$ cat config.mk
export PLATFORM = asap7
export DESIGN_NAME = uart_rx
export DESIGN_NICKNAME = d
export VERILOG_FILES = /design/src/rtl/uart_pkg.sv /design/src/rtl/bit_sync.sv /design/src/rtl/uart_rx.sv
export SDC_FILE = /design/constraint.sdc
export NUM_CORES = 1
export LEC_CHECK = 0
export BUFFER_PORTS_ARGS = -buffer_cell BUFx2_ASAP7_75t_R
export CAP_MARGIN = 20
export CORE_ASPECT_RATIO = 0.75
export CORE_UTILIZATION = 24
export CORNER = TC
export DETAILED_ROUTE_END_ITERATION = 6
export PLACE_DENSITY = 0.43
export SLEW_MARGIN = 20
export SYNTH_ARGS = -nofsm -noshare
export SYNTH_HDL_FRONTEND = slang
export SYNTH_SLANG_ARGS = --single-unit
export TNS_END_PERCENT = 30
$ cat constraint.sdc
# times in ps, capacitances in fF
create_clock -name clk -period 260 [get_ports clk]
set_clock_uncertainty 20 [all_clocks]
set_input_delay 13 -clock clk [delete_from_list [all_inputs] [get_ports clk]]
set_output_delay 13 -clock clk [all_outputs]
set_load 2 [all_outputs]
$ cat src/rtl/uart_pkg.sv
// Shared definitions for the UART receive path: FSM states, frame defaults
// and the oversample tick positions used for mid-bit sampling.
package uart_pkg;

  localparam int DATA_BITS_DEF  = 8;
  localparam int OVERSAMPLE_DEF = 16;

  typedef enum logic [2:0] {
    IDLE,
    START,
    DATA,
    STOP,
    BREAK
  } state_t;

  // Tick index at the middle of the start bit, counted from start detection.
  function automatic int mid_tick(input int oversample);
    return oversample / 2 - 1;
  endfunction

  // Tick index one full bit period after the previous sample point.
  function automatic int last_tick(input int oversample);
    return oversample - 1;
  endfunction

  localparam int MID_TICK  = mid_tick(OVERSAMPLE_DEF);
  localparam int LAST_TICK = last_tick(OVERSAMPLE_DEF);

endpackage

$ cat src/rtl/bit_sync.sv
// Two-flop synchroniser for an asynchronous single-bit input.
// Resets to RESET_VAL so an idle-high serial line reads as idle.
module bit_sync #(
  parameter logic RESET_VAL = 1'b1
) (
  input  logic clk,
  input  logic rst_n,
  input  logic d,
  output logic q
);

  logic meta_reg;
  logic sync_reg;

  always_ff @(posedge clk or negedge rst_n) begin
    if (!rst_n) begin
      meta_reg <= RESET_VAL;
      sync_reg <= RESET_VAL;
    end else begin
      meta_reg <= d;
      sync_reg <= meta_reg;
    end
  end

  assign q = sync_reg;

endmodule

$ cat src/rtl/uart_rx.sv
// 8N1 UART receiver driven by a 16x oversample tick; samples each bit at
// mid-bit and reports every completed frame with a one-clk done strobe.
module uart_rx
  import uart_pkg::*;
#(
  parameter int DATA_BITS  = DATA_BITS_DEF,
  parameter int OVERSAMPLE = OVERSAMPLE_DEF
) (
  input  logic                 clk,
  input  logic                 rst_n,
  input  logic                 rx_en,
  input  logic                 rx,
  output logic [DATA_BITS-1:0] data_out,
  output logic                 rx_done,
  output logic                 frame_err,
  output logic                 busy
);

  localparam int TW    = $clog2(OVERSAMPLE);
  localparam int BW    = (DATA_BITS > 1) ? $clog2(DATA_BITS) : 1;
  localparam int T_MID = mid_tick(OVERSAMPLE);
  localparam int T_END = last_tick(OVERSAMPLE);

  logic rx_s;

  state_t                state_reg, state_next;
  logic [TW-1:0]         tick_reg, tick_next;
  logic [BW-1:0]         bit_reg, bit_next;
  logic [DATA_BITS-1:0]  shift_reg, shift_next;
  logic [DATA_BITS-1:0]  data_reg, data_next;
  logic                  done_reg, done_next;
  logic                  err_reg, err_next;

  bit_sync #(.RESET_VAL(1'b1)) u_rx_sync (
    .clk   (clk),
    .rst_n (rst_n),
    .d     (rx),
    .q     (rx_s)
  );

  always_ff @(posedge clk or negedge rst_n) begin
    if (!rst_n) begin
      state_reg <= IDLE;
      tick_reg  <= '0;
      bit_reg   <= '0;
      shift_reg <= '0;
      data_reg  <= '0;
      done_reg  <= 1'b0;
      err_reg   <= 1'b0;
    end else begin
      state_reg <= state_next;
      tick_reg  <= tick_next;
      bit_reg   <= bit_next;
      shift_reg <= shift_next;
      data_reg  <= data_next;
      done_reg  <= done_next;
      err_reg   <= err_next;
    end
  end

  always_comb begin
    state_next = state_reg;
    tick_next  = tick_reg;
    bit_next   = bit_reg;
    shift_next = shift_reg;
    data_next  = data_reg;
    done_next  = 1'b0;
    err_next   = err_reg;

    if (rx_en) begin
      case (state_reg)
        IDLE: begin
          if (!rx_s) begin
            state_next = START;
            tick_next  = '0;
          end
        end
        START: begin
          if (tick_reg == TW'(T_MID)) begin
            if (!rx_s) begin
              state_next = DATA;
              tick_next  = '0;
              bit_next   = '0;
            end else begin
              state_next = IDLE;
            end
          end else begin
            tick_next = tick_reg + 1'b1;
          end
        end
        DATA: begin
          if (tick_reg == TW'(T_END)) begin
            // LSB arrives first, so it ends up at bit 0 after the last shift.
            shift_next = {rx_s, shift_reg[DATA_BITS-1:1]};
            tick_next  = '0;
            if (bit_reg == BW'(DATA_BITS - 1)) begin
              state_next = STOP;
            end else begin
              bit_next = bit_reg + 1'b1;
            end
          end else begin
            tick_next = tick_reg + 1'b1;
          end
        end
        STOP: begin
          if (tick_reg == TW'(T_END)) begin
            data_next  = shift_reg;
            done_next  = 1'b1;
            err_next   = ~rx_s;
            tick_next  = '0;
            state_next = rx_s ? IDLE : BREAK;
          end else begin
            tick_next = tick_reg + 1'b1;
          end
        end
        BREAK: begin
          // A line stuck low must return high before a new start is accepted.
          if (rx_s) begin
            state_next = IDLE;
          end
        end
        default: begin
          state_next = IDLE;
        end
      endcase
    end
  end

  assign data_out  = data_reg;
  assign rx_done   = done_reg;
  assign frame_err = err_reg;
  assign busy      = (state_reg == START) || (state_reg == DATA) ||
                     (state_reg == STOP);

endmodule

## Word-level counts from Yosys, hierarchy flattened

Index checks and enable logic that the tools add are counted.

- Flip-flop bits (word level): 30
- Output and inout bits: 11
- Input port bits: 4

- Bitwise operators: 1
- Mux-type cells: 21
- Add/sub/neg operators: 2
- Reductions and logical operators: 11
- Equality and inequality tests: 15

Operators by type and width:

| kind | number |
|---|---|
| 3-bit 2-to-1 mux | 11 |
| 3-bit one-hot mux with 5 select lines | 1 |
| 2-bit != test (second input constant) | 7 |
| 4-bit 2-to-1 mux | 3 |
| 4-bit one-hot mux with 3 select lines | 1 |
| 7-bit AND reduction | 1 |
| 3-bit by 2-bit == test with 1-bit output (second input constant) | 2 |
| 3-bit == test (second input constant) | 2 |
| 3-bit one-hot mux with 2 select lines | 1 |
| 3-bit AND reduction | 2 |
| 6-bit AND reduction | 1 |
| 4-bit by 1-bit adder with 4-bit output (second input constant) | 1 |
| 4-bit by 3-bit == test with 1-bit output (second input constant) | 1 |
| 4-bit == test (second input constant) | 1 |
| 3-bit by 1-bit adder with 3-bit output (second input constant) | 1 |
| 3-bit by 1-bit == test with 1-bit output (second input constant) | 1 |
| 3-bit zero test | 1 |
| 1-bit 2-to-1 mux | 3 |
| 3-bit nonzero test | 1 |
| 1-bit logical OR | 2 |
| 2-bit 2-to-1 mux | 1 |
| 2-bit by 1-bit != test with 1-bit output (second input constant) | 1 |
| 2-bit AND reduction | 1 |
| 2-bit nonzero test | 1 |
| other kinds (2) | 2 |

## Longest topological paths before layout

Gate-level depths: netlist of run 1.

- Depth in word-level cells: 4
- Depth in mapped cells: 7

## Modules after synthesis

Synthesis of run 1 repeated with hierarchy kept, for this count alone.

- Cell total of the unflattened synthesis: 162
- Area, all modules: 23.328 µm²

By module, submodules not included:

| module | times used | area each (µm²) | cells an instance | seq. area each (µm²) |
|---|---|---|---|---|
| uart_rx | 1 | 22.380 | 157 | 10.614 |
| bit_sync | 1 | 0.948 | 5 | 0.758 |

## Least setup slack after synthesis of run 1

Ideal clock, no wire load.

- Path type: reg2reg
- Start point: register tick_reg[0]
- End point: register state_reg[2]
- Cell stages (with the launch flop): 6
- Path buffers: 1
- Required time: 221.0 ps
- Setup time: 19.0 ps
- Path slack: -21.8 ps
- Arrival time: 242.8 ps
- Cells stage by stage: DFFASRHQNx1 OR4x1 OR5x1 INVx4 BUFx12f AO22x2

- Cells in the longest elaborated chain, start to end: 3

RTL lines:

| what | RTL line | RTL |
|---|---|---|
| start, declared | uart_rx.sv:27 | `logic [TW-1:0] tick_reg, tick_next;` |
| start signal, assigned | uart_rx.sv:52 | `tick_reg <= tick_next;` |
| 4-bit == test or 4-bit by 3-bit == test with 1-bit output (tied branches) | uart_rx.sv:92, uart_rx.sv:106, uart_rx.sv:79 |  |
| 2-bit != test (no source line) | -- |  |
| 7-bit AND reduction (no source line) * | -- |  |
| end signal, assigned | uart_rx.sv:51 | `state_reg <= state_next;` |
| end, declared | uart_rx.sv:26 | `state_t state_reg, state_next;` |

Every way passes the cells marked *; elsewhere a longest branch is shown, timed or not.
A chain may end at the register's enable or synchronous reset.

## Worst setup path in the final report of run 1

- Start point: register tick_reg[1]
- End point: register data_reg[5], in the netlist data_out[5]

- Cells in the longest elaborated chain, start to end: 2

RTL lines:

| what | RTL line | RTL |
|---|---|---|
| 4-bit == test | uart_rx.sv:106 | `if (tick_reg == TW'(T_END)) begin` |
| 3-bit AND reduction (no source line) | -- |  |
| end signal, assigned | uart_rx.sv:55 | `data_reg <= data_next;` |
| end, declared | uart_rx.sv:30 | `logic [DATA_BITS-1:0] data_reg, data_next;` |

Every way passes these cells.

==> results_dict.tcl, run 1 <==
set metrics [dict create \
    run_status "finished with violations" \
    violations "setup timing" \
    min_path_type "in2reg" \
    port_buffers 14 \
    powerDensity_nw_per_um2 22690 \
    rows 30 \
    fmax_mhz 3572 \
    slew_headroom 0.7512 \
    clockBufferDepth 2 \
    postSynthAreaPerCell_um2 0.1475 \
    die_h_um 10.34 \
    clock-root-buffer "BUFx4" \
    dp_hpwl_um 313.9 \
    cts.htree.levels 2 \
    fin_crit_ps 280.0 \
    rsz0062_at_grt "true" \
    place.gp.congestion 0.4806 \
    cp.depth 5 \
    nNetsFinal 237 \
    drive_gt1_frac 0.3932 \
    place_area_um2 27.75 \
    m2_length_um 234 \
    r2r_start "tick_reg[1]$_DFFE_PN0P_" \
    reg2reg_to "data_out[5]$_DFFE_PN0P_" \
    ff2ff_path_depth 5 \
    antenna_cells 0 \
    wirelength_um 461 \
    fin_util 0.3345 \
    endpoint_kind "flop" \
    crit_type "reg2reg" \
    whs_ps 6.061 \
    drv_cap 0 \
    synth_cells 151 \
    cts.reportedPaths.clkPinSlew_ps 21 \
    area.growth.synth_to_final_pct 34.62 \
    crit_family "simple AND/OR/NAND/NOR gates" \
    synth.distinct_cells 27 \
    startpoint "tick_reg[1]$_DFFE_PN0P_" \
    vias_per_cell 5.558 \
    critPathMaxStageDelay_ps 73 \
    clock_latency_ps 54 \
    r2r_slack_ps -20 \
    dr_total_vias 1634 \
    setup_viol 25 \
    dr_wl_m4_um 31 \
    path_buf_inv 1 \
    async_reset_ff_frac 1.000 \
    crit_slowest_cell "OR5x2" \
    worstPathArrival_ps 309 \
    start_kind "flop" \
    tightest_slew_ps 79.60 \
    leakage_uw 0.02215 \
    slew_violations 0 \
    first_pass_iters 2 \
    fin_area_um2 29.99 \
    crit_path_end "data_out[5]$_DFFE_PN0P_" \
    finalHoldViolCount 0 \
    crit_required_ps 289 \
    wire_per_inst_um 1.568 \
    num-fill-cells 462 \
    setup_ws_ps -19.96 \
    grt_first_pass_wirelength_um 703 \
    start_util 0.2485 \
    die_w_um 13.13 \
    ys_ff_latch 30 \
    pin_count 15 \
    netlist_area_um2 22.28 \
    grt_overflow_total 0 \
    ys_warn_count 1 \
    grt_use_total 0.04153 \
    cts_num_sinks 30 \
    post-route-period-util 1.077 \
    multi_input_area_um2 9.375 \
    remaining_drc_errors 0 \
    cts_tree "built" \
    die_area_um2 135.8 \
    drt-initial-drc-count 27 \
    drtAntennaViolNets 0 \
    grt_max_degree 17 \
    final_cell_mix "DFFASRHQNx1, TIEHIx1, BUFx3" \
    cts_made_buffers 5 \
    finalSetupTns_ps -357.9 \
    ys.flop_type "DFFASRHQNx1" \
    crit_path_cell_trace "OR4x1 > OR5x2 > INVx4 > NAND2x1 > OA21x2" \
    vdd_drop_max_mv 7.383 \
    seq_area_um2 11.37 \
    yosysSeqAreaShare 0.5105 \
    grt_pass1_vias 1405 \
    cp_max_fo 9 \
    m3_length_um 183 \
    core-area_um2 89.67 \
]
-- area by class of cell --
type	instances	share of cell area
flip-flops and latches	30	0.3792
multi-input cells	92	0.3126
repair buffers	50	0.1347
well taps	60	0.05834
tie cells	30	0.04375
inverters	22	0.03354
clock buffers	7	0.02965
repair inverters	2	0.005348
clock inverters	1	0.002917
-- routing by layer --
layer	GRT usage	part of all wire
M7	0	0
M6	0	0
M5	0.01478	0.024
M4	0.01603	0.067
M3	0.06171	0.40
M2	0.1137	0.51
-- through the flow --
stage / setup WS, ps / total power [uW] / std cells
final: -19.96 / 680.4 / 294
after global routing: -25.78 / 706.9 / 294
after CTS: -20.37 / 674.5 / 293
after detailed placement: -33.45 / 550.3 / 272
after global placement: -32.49 / 551.6 / 272
after floorplan: -21.06 / 445.9 / 180
-- logic make-up after synthesis --
| group | count (synthesis) | share of synthesized area |
|---|---|---|
| flip-flops | 30 | 0.5105 |
| AND/OR/NAND/NOR | 52 | 0.2199 |
| XOR/XNOR | 1 | 0.007199 |
| buffers and inverters | 29 | 0.07919 |
| other | 1 | 0.001963 |
| AO/OA/AOI/OAI | 38 | 0.1813 |
-- how the worst min path moves through the flow --
stage | depth (start not counted) | to | slack, ps | startpoint
2_1_floorplan | 0 | u_rx_sync.meta_reg$_DFF_PN1_ | -34 | rst_n
3_3_place_gp | 1 | u_rx_sync.meta_reg$_DFF_PN1_ | -1 | rx
3_5_place_dp | 1 | u_rx_sync.meta_reg$_DFF_PN1_ | -1 | rx
4_1_cts | 5 | shift_reg[7]$_DFFE_PN0P_ | 4 | rx_en
5_1_grt | 5 | u_rx_sync.meta_reg$_DFF_PN1_ | 4 | rx
6_report | 5 | u_rx_sync.meta_reg$_DFF_PN1_ | 6 | rx
-- where the power goes --
part           internal, uW  total, uW  switching (uW)
clock network          65.3        116            51.1
logic                   183        347             164
registers               186        217            30.7
-- worst register-to-register path: stages (launching register included) --
cell         delay, ps
DFFASRHQNx1         69
OR4x1               52
OR5x2               74
INVx4               28
NAND2x1             13
OA21x2              19
-- synthesized netlist by cell type (2+ instances only) --
library cell | count | share of area
AND4x1 | 5 | 0.023
BUFx2 | 2 | 0.0065
DFFASRHQNx1 | 30 | 0.51
OR3x1 | 6 | 0.024
NOR2x1 | 4 | 0.016
OAI21x1 | 2 | 0.010
AO32x1 | 2 | 0.010
AOI21x1 | 7 | 0.037
INVx1 | 21 | 0.041
AND2x2 | 12 | 0.047
NAND3x1 | 3 | 0.022
AND3x1 | 3 | 0.012
BUFx3 | 4 | 0.016
OR4x1 | 2 | 0.0092
OA21x2 | 12 | 0.055
AO21x1 | 11 | 0.043
NAND2x1 | 15 | 0.059
-- what timing repair did --
| item | CTS | global route |
|---|---|---|
| gates resized for setup | 6 | 3 |
| endpoints found under the setup margin | 26 | 28 |
| hold buffers | 10 | 0 |
| cloned | 2 | 1 |
| setup buffers | 1 | 0 |
| hold endpoints to repair | 32 | 0 |
| pin swaps | 5 | 15 |
Note: power is estimated with default switching activity, not from simulation.
==> inputs of run 2 (changes only) <==
==> constraint.sdc (replaced) <==
# times in ps, capacitances in fF
create_clock -name clk -period 260 [get_ports clk]
set_clock_uncertainty 20 [all_clocks]
set_input_delay 52 -clock clk [delete_from_list [all_inputs] [get_ports clk]]
set_output_delay 52 -clock clk [all_outputs]
set_load 2 [all_outputs]
==> results_dict.tcl, run 2 (synthesis results as in run 1) <==
set metrics [dict create \
    finalHoldViolCount 0 \
    cts.htree.levels 2 \
    switching_share 0.3562 \
    slew_violations 0 \
    crit_type "reg2out" \
    crit_required_ps 188 \
    cp_max_fo 2 \
    cts.reportedPaths.clkPinSlew_ps 21 \
    reg2reg_to "data_out[4]$_DFFE_PN0P_" \
    pin_count 15 \
    rows 30 \
    p_int_uw 451.2 \
    drive_gt1_frac 0.3913 \
    whs_ps 8.421 \
    drtAntennaViolNets 0 \
    dr_total_vias 1653 \
    r2r_start "state_reg[0]$_DFFE_PN0P_" \
    first_pass_iters 2 \
    cts_made_buffers 5 \
    start_kind "flop" \
    post-route-period-util 1.079 \
    dp_hpwl_um 307.8 \
    port_buffers 14 \
    m3_length_um 186 \
    m2_length_um 226 \
    final_cell_mix "DFFASRHQNx1, TIEHIx1, BUFx3" \
    core-area_um2 89.67 \
    p_sw_uw 249.6 \
    vdd_drop_max_mv 5.760 \
    setup_ws_ps -20.48 \
    die_area_um2 135.8 \
    min_path_type "in2async" \
    place.gp.congestion 0.5022 \
    die_h_um 10.34 \
    antenna_cells 0 \
    p_comb_frac 0.531 \
    place_inst 270 \
    endpoint_kind "primary output" \
    place_area_um2 27.63 \
    r2r_slack_ps -20 \
    instances_no_fill 290 \
    p_seq_frac 0.303 \
    grt_max_degree 26 \
    drt-initial-drc-count 57 \
    worstPathArrival_ps 208 \
    setup_viol 18 \
    dr_wl_m4_um 35 \
    clockBufferDepth 2 \
    tightest_slew_ps 115.9 \
    grt_pass1_vias 1518 \
    grt_first_pass_wirelength_um 762 \
    run_status "finished with violations" \
    clock_power_share 0.165 \
    rsz0062_at_grt "true" \
    cts_num_sinks 30 \
    remaining_drc_errors 0 \
    vias_per_cell 5.700 \
    nNetsFinal 233 \
    fmax_mhz 3565 \
    leakage_uw 0.02246 \
    fin_crit_ps 280.5 \
    wirelength_um 461 \
    slew_headroom 0.6379 \
    ff2ff_path_depth 7 \
    fin_util 0.3332 \
    die_w_um 13.13 \
    fin_area_um2 29.87 \
    drv_cap 0 \
    powerDensity_nw_per_um2 23460 \
    start_util 0.2485 \
    area.growth.synth_to_final_pct 34.10 \
    clock-root-buffer "BUFx4" \
    wire_per_inst_um 1.590 \
    grt_overflow_total 0 \
    violations "setup timing" \
    grt_use_total 0.04414 \
    cts_tree "built" \
    clock_latency_ps 54 \
]
## run 2: power by group through the flow
stage / logic, uW / clock network (uW) / registers [uW]
floorplan: 229 / 0 / 217
global placement: 333 / 0 / 218
detailed placement: 329 / 0 / 218
CTS: 370 / 118 / 213
global route: 390 / 122 / 216
finish: 372 / 116 / 212
## run 2: metal layers
layer / part of all wire / GRT usage
M5: 0.026 / 0.01387
M2: 0.49 / 0.1162
M7: 0 / 0
M3: 0.40 / 0.07017
M6: 0 / 0
M4: 0.076 / 0.01803
## run 2: area by class of cell
| class | instances | area [um^2] |
|---|---|---|
| Tie cell | 30 | 1.312 |
| Multi-Input combinational cell | 92 | 9.390 |
| Timing Repair inverter | 2 | 0.1604 |
| Clock buffer | 8 | 0.9623 |
| Inverter | 22 | 1.021 |
| Timing Repair Buffer | 46 | 3.907 |
| Sequential cell | 30 | 11.37 |
| Fill cell | 460 | 59.79 |
| Tap cell | 60 | 1.750 |
## run 2: worst max-delay path by stage
stage	from	end	slack [ps]
detailed placement	tick_reg[2]$_DFFE_PN0P_	bit_reg[0]$_DFFE_PN0P_	-28
global route	state_reg[0]$_DFFE_PN0P_	busy	-28
finish	state_reg[0]$_DFFE_PN0P_	busy	-20
floorplan	tick_reg[0]$_DFFE_PN0P_	state_reg[2]$_DFFE_PN0P_	-21
CTS	state_reg[0]$_DFFE_PN0P_	busy	-21
global placement	tick_reg[2]$_DFFE_PN0P_	state_reg[0]$_DFFE_PN0P_	-28
## run 2: stage by stage
stage          worst slack, ps  total power, uW  TNS, ps
2_1_floorplan           -21.06            445.9   -212.8
3_3_place_gp            -28.01            550.4   -354.9
3_5_place_dp            -28.45            547.1   -343.8
4_1_cts                 -20.84            700.4   -251.4
5_1_grt                 -28.05            728.0   -375.2
6_report                -20.48            700.8   -238.2
## run 2: timing repair
action / CTS / global route
endpoints found under the hold margin: 23 / 0
setup buffers: 6 / 0
resized for setup: 8 / 4
endpoints found under the setup margin: 24 / 29
hold buffers: 3 / 0
pin swaps: 7 / 6
cloned: 3 / 0
## run 2: critical path: stages (launching register included)
cell and delay [ps]:
DFFASRHQNx1 62, BUFx3 25, BUFx6f 17, NAND2x2 13, AND2x4 20, BUFx6f 15
==> inputs of run 3 (changes only) <==
CORE_ASPECT_RATIO = 0.5   (was 0.75)
==> results_dict.tcl, run 3 (synthesis results as in run 1) <==
set metrics [dict create \
    nNetsFinal 235 \
    grt_pass1_vias 1547 \
    setup_ws_ps -23.28 \
    core-area_um2 87.83 \
    m2_length_um 179 \
    topRoutingLayerUsed "M5" \
    run_status "finished with violations" \
    clock_latency_ps 55 \
    drtAntennaViolNets 0 \
    vdd_drop_max_mv 3.111 \
    pre_cts_ws_ps -26.40 \
    endpoint_kind "primary output" \
    tightest_slew_ps 140.0 \
    grt_overflow_total 0 \
    powerDensity_nw_per_um2 22940 \
    port_buffers 14 \
    place.gp.congestion 0.5374 \
    finalHoldViolCount 0 \
    start_kind "flop" \
    drive_gt1_frac 0.3966 \
    setup_viol 17 \
    post-route-period-util 1.090 \
    crit_required_ps 188 \
    start_util 0.2536 \
    die_w_um 15.63 \
    violations "setup timing" \
    cts_tree "built" \
    final_cell_mix "DFFASRHQNx1, TIEHIx1, BUFx3" \
    first_pass_iters 4 \
    leakage_uw 0.02343 \
    cts_num_sinks 30 \
    drv_cap 0 \
    grt_first_pass_wirelength_um 718 \
    fmax_mhz 3530 \
    crit_type "reg2out" \
    dr_total_vias 1611 \
    cts_made_buffers 5 \
    rows 24 \
    cts.htree.levels 2 \
    area.growth.synth_to_final_pct 33.77 \
    die_area_um2 137.7 \
    slew_violations 0 \
    clockBufferDepth 2 \
    clock-root-buffer "BUFx4" \
    rsz0062_at_grt "true" \
    cp_max_fo 3 \
    wirelength_um 452 \
    slew_headroom 0.5626 \
    wire_per_inst_um 1.614 \
    grt_use_total 0.04289 \
    worstPathArrival_ps 211 \
    remaining_drc_errors 0 \
    vias_per_cell 5.754 \
    dp_hpwl_um 287.4 \
    grt_max_degree 31 \
    fin_crit_ps 283.3 \
    antenna_cells 0 \
    die_h_um 8.813 \
    dr_wl_m4_um 32 \
    whs_ps 9.586 \
    pin_count 15 \
    m3_length_um 218 \
    drt-initial-drc-count 34 \
    min_path_type "in2reg" \
    cts.reportedPaths.clkPinSlew_ps 21 \
]
run 3: changes by cell type in the layout (fill, tap and decap cells not counted):
| cell | change |
|---|---|
| INVx4 | -2 |
| INVx3 | +1 |
| BUFx6f | +3 |
| BUFx4f | +1 |
| INVx5 | +3 |
| INVx2 | +1 |
| BUFx3 | -3 |
| BUFx2 | -1 |
| BUFx10 | -1 |
run 3: power breakdown:
group	total [uW]	internal (uW)	switching, uW
sequential	213	186	26.7
clock	103	50.6	52.5
combinational	368	196	172
total	684	433	251
run 3: routing by layer:
| metal | track usage | up-vias |
|---|---|---|
| M7 | 0 | - |
| M4 | 0.01910 | 22 |
| M6 | 0 | 0 |
| M2 | 0.08690 | 888 |
| M5 | 0.01918 | 0 |
| M3 | 0.08478 | 70 |
| M1 | - | 631 |
run 3: per-stage QoR:
| stage | total power, uW | cells | setup TNS [ps] | cell area (um^2) | util |
|---|---|---|---|---|---|
| after floorplan | 445.9 | 180 | -212.8 | 23.55 | - |
| after global placement | 535.1 | 255 | -230.3 | 26.96 | 0.3069 |
| after detailed placement | 534.6 | 255 | -282.3 | 26.96 | 0.3069 |
| after CTS | 674.5 | 273 | -208.6 | 28.99 | 0.3300 |
| after global routing | 708.8 | 280 | -232.1 | 29.80 | 0.3393 |
| final | 683.5 | 280 | -143.9 | 29.80 | 0.3393 |
run 3: final timing paths:
| path | start | endpoint | slack (ps) | cells after the start |
|---|---|---|---|---|
| max | state_reg[0]$_DFFE_PN0P_ | busy | -23 | 5 |
| min | rx | u_rx_sync.meta_reg$_DFF_PN1_ | 10 | 3 |
| max reg2reg | tick_reg[0]$_DFFE_PN0P_ | bit_reg[0]$_DFFE_PN0P_ | -12 | 5 |
| min reg2reg | u_rx_sync.meta_reg$_DFF_PN1_ | u_rx_sync.q$_DFF_PN1_ | 27 | 1 |
| max in group asynchronous | rst_n | u_rx_sync.q$_DFF_PN1_ | 147 | 2 |
| min in group asynchronous | rst_n | bit_reg[2]$_DFFE_PN0P_ | 14 | 2 |
run 3: what timing repair did:
| action | in CTS | in global routing |
|---|---|---|
| gates resized for setup | 10 | 11 |
| pin swaps | 9 | 13 |
| setup buffers | 5 | 5 |
| gates cloned | 2 | 2 |
| endpoints found under the hold margin | 2 | 0 |
| hold buffers | 3 | 0 |
| setup endpoints to repair | 17 | 24 |
run 3: critical path: stages (launching register included):
cell and delay, ps:
DFFASRHQNx1 64, BUFx3 27, BUFx6f 18, NAND2x2 11, AND2x4 20, BUFx6f 15
run 3: cell type report:
type / count / area, um^2
tie cells: 30 / 1.312
repair inverters: 3 / 0.2624
flip-flops and latches: 30 / 11.37
inverters: 22 / 1.035
multi-input cells: 92 / 9.390
well taps: 48 / 1.400
clock inverters: 2 / 0.1458
clock buffers: 6 / 0.6853
repair buffers: 47 / 4.199
fillers: 439 / 58.03
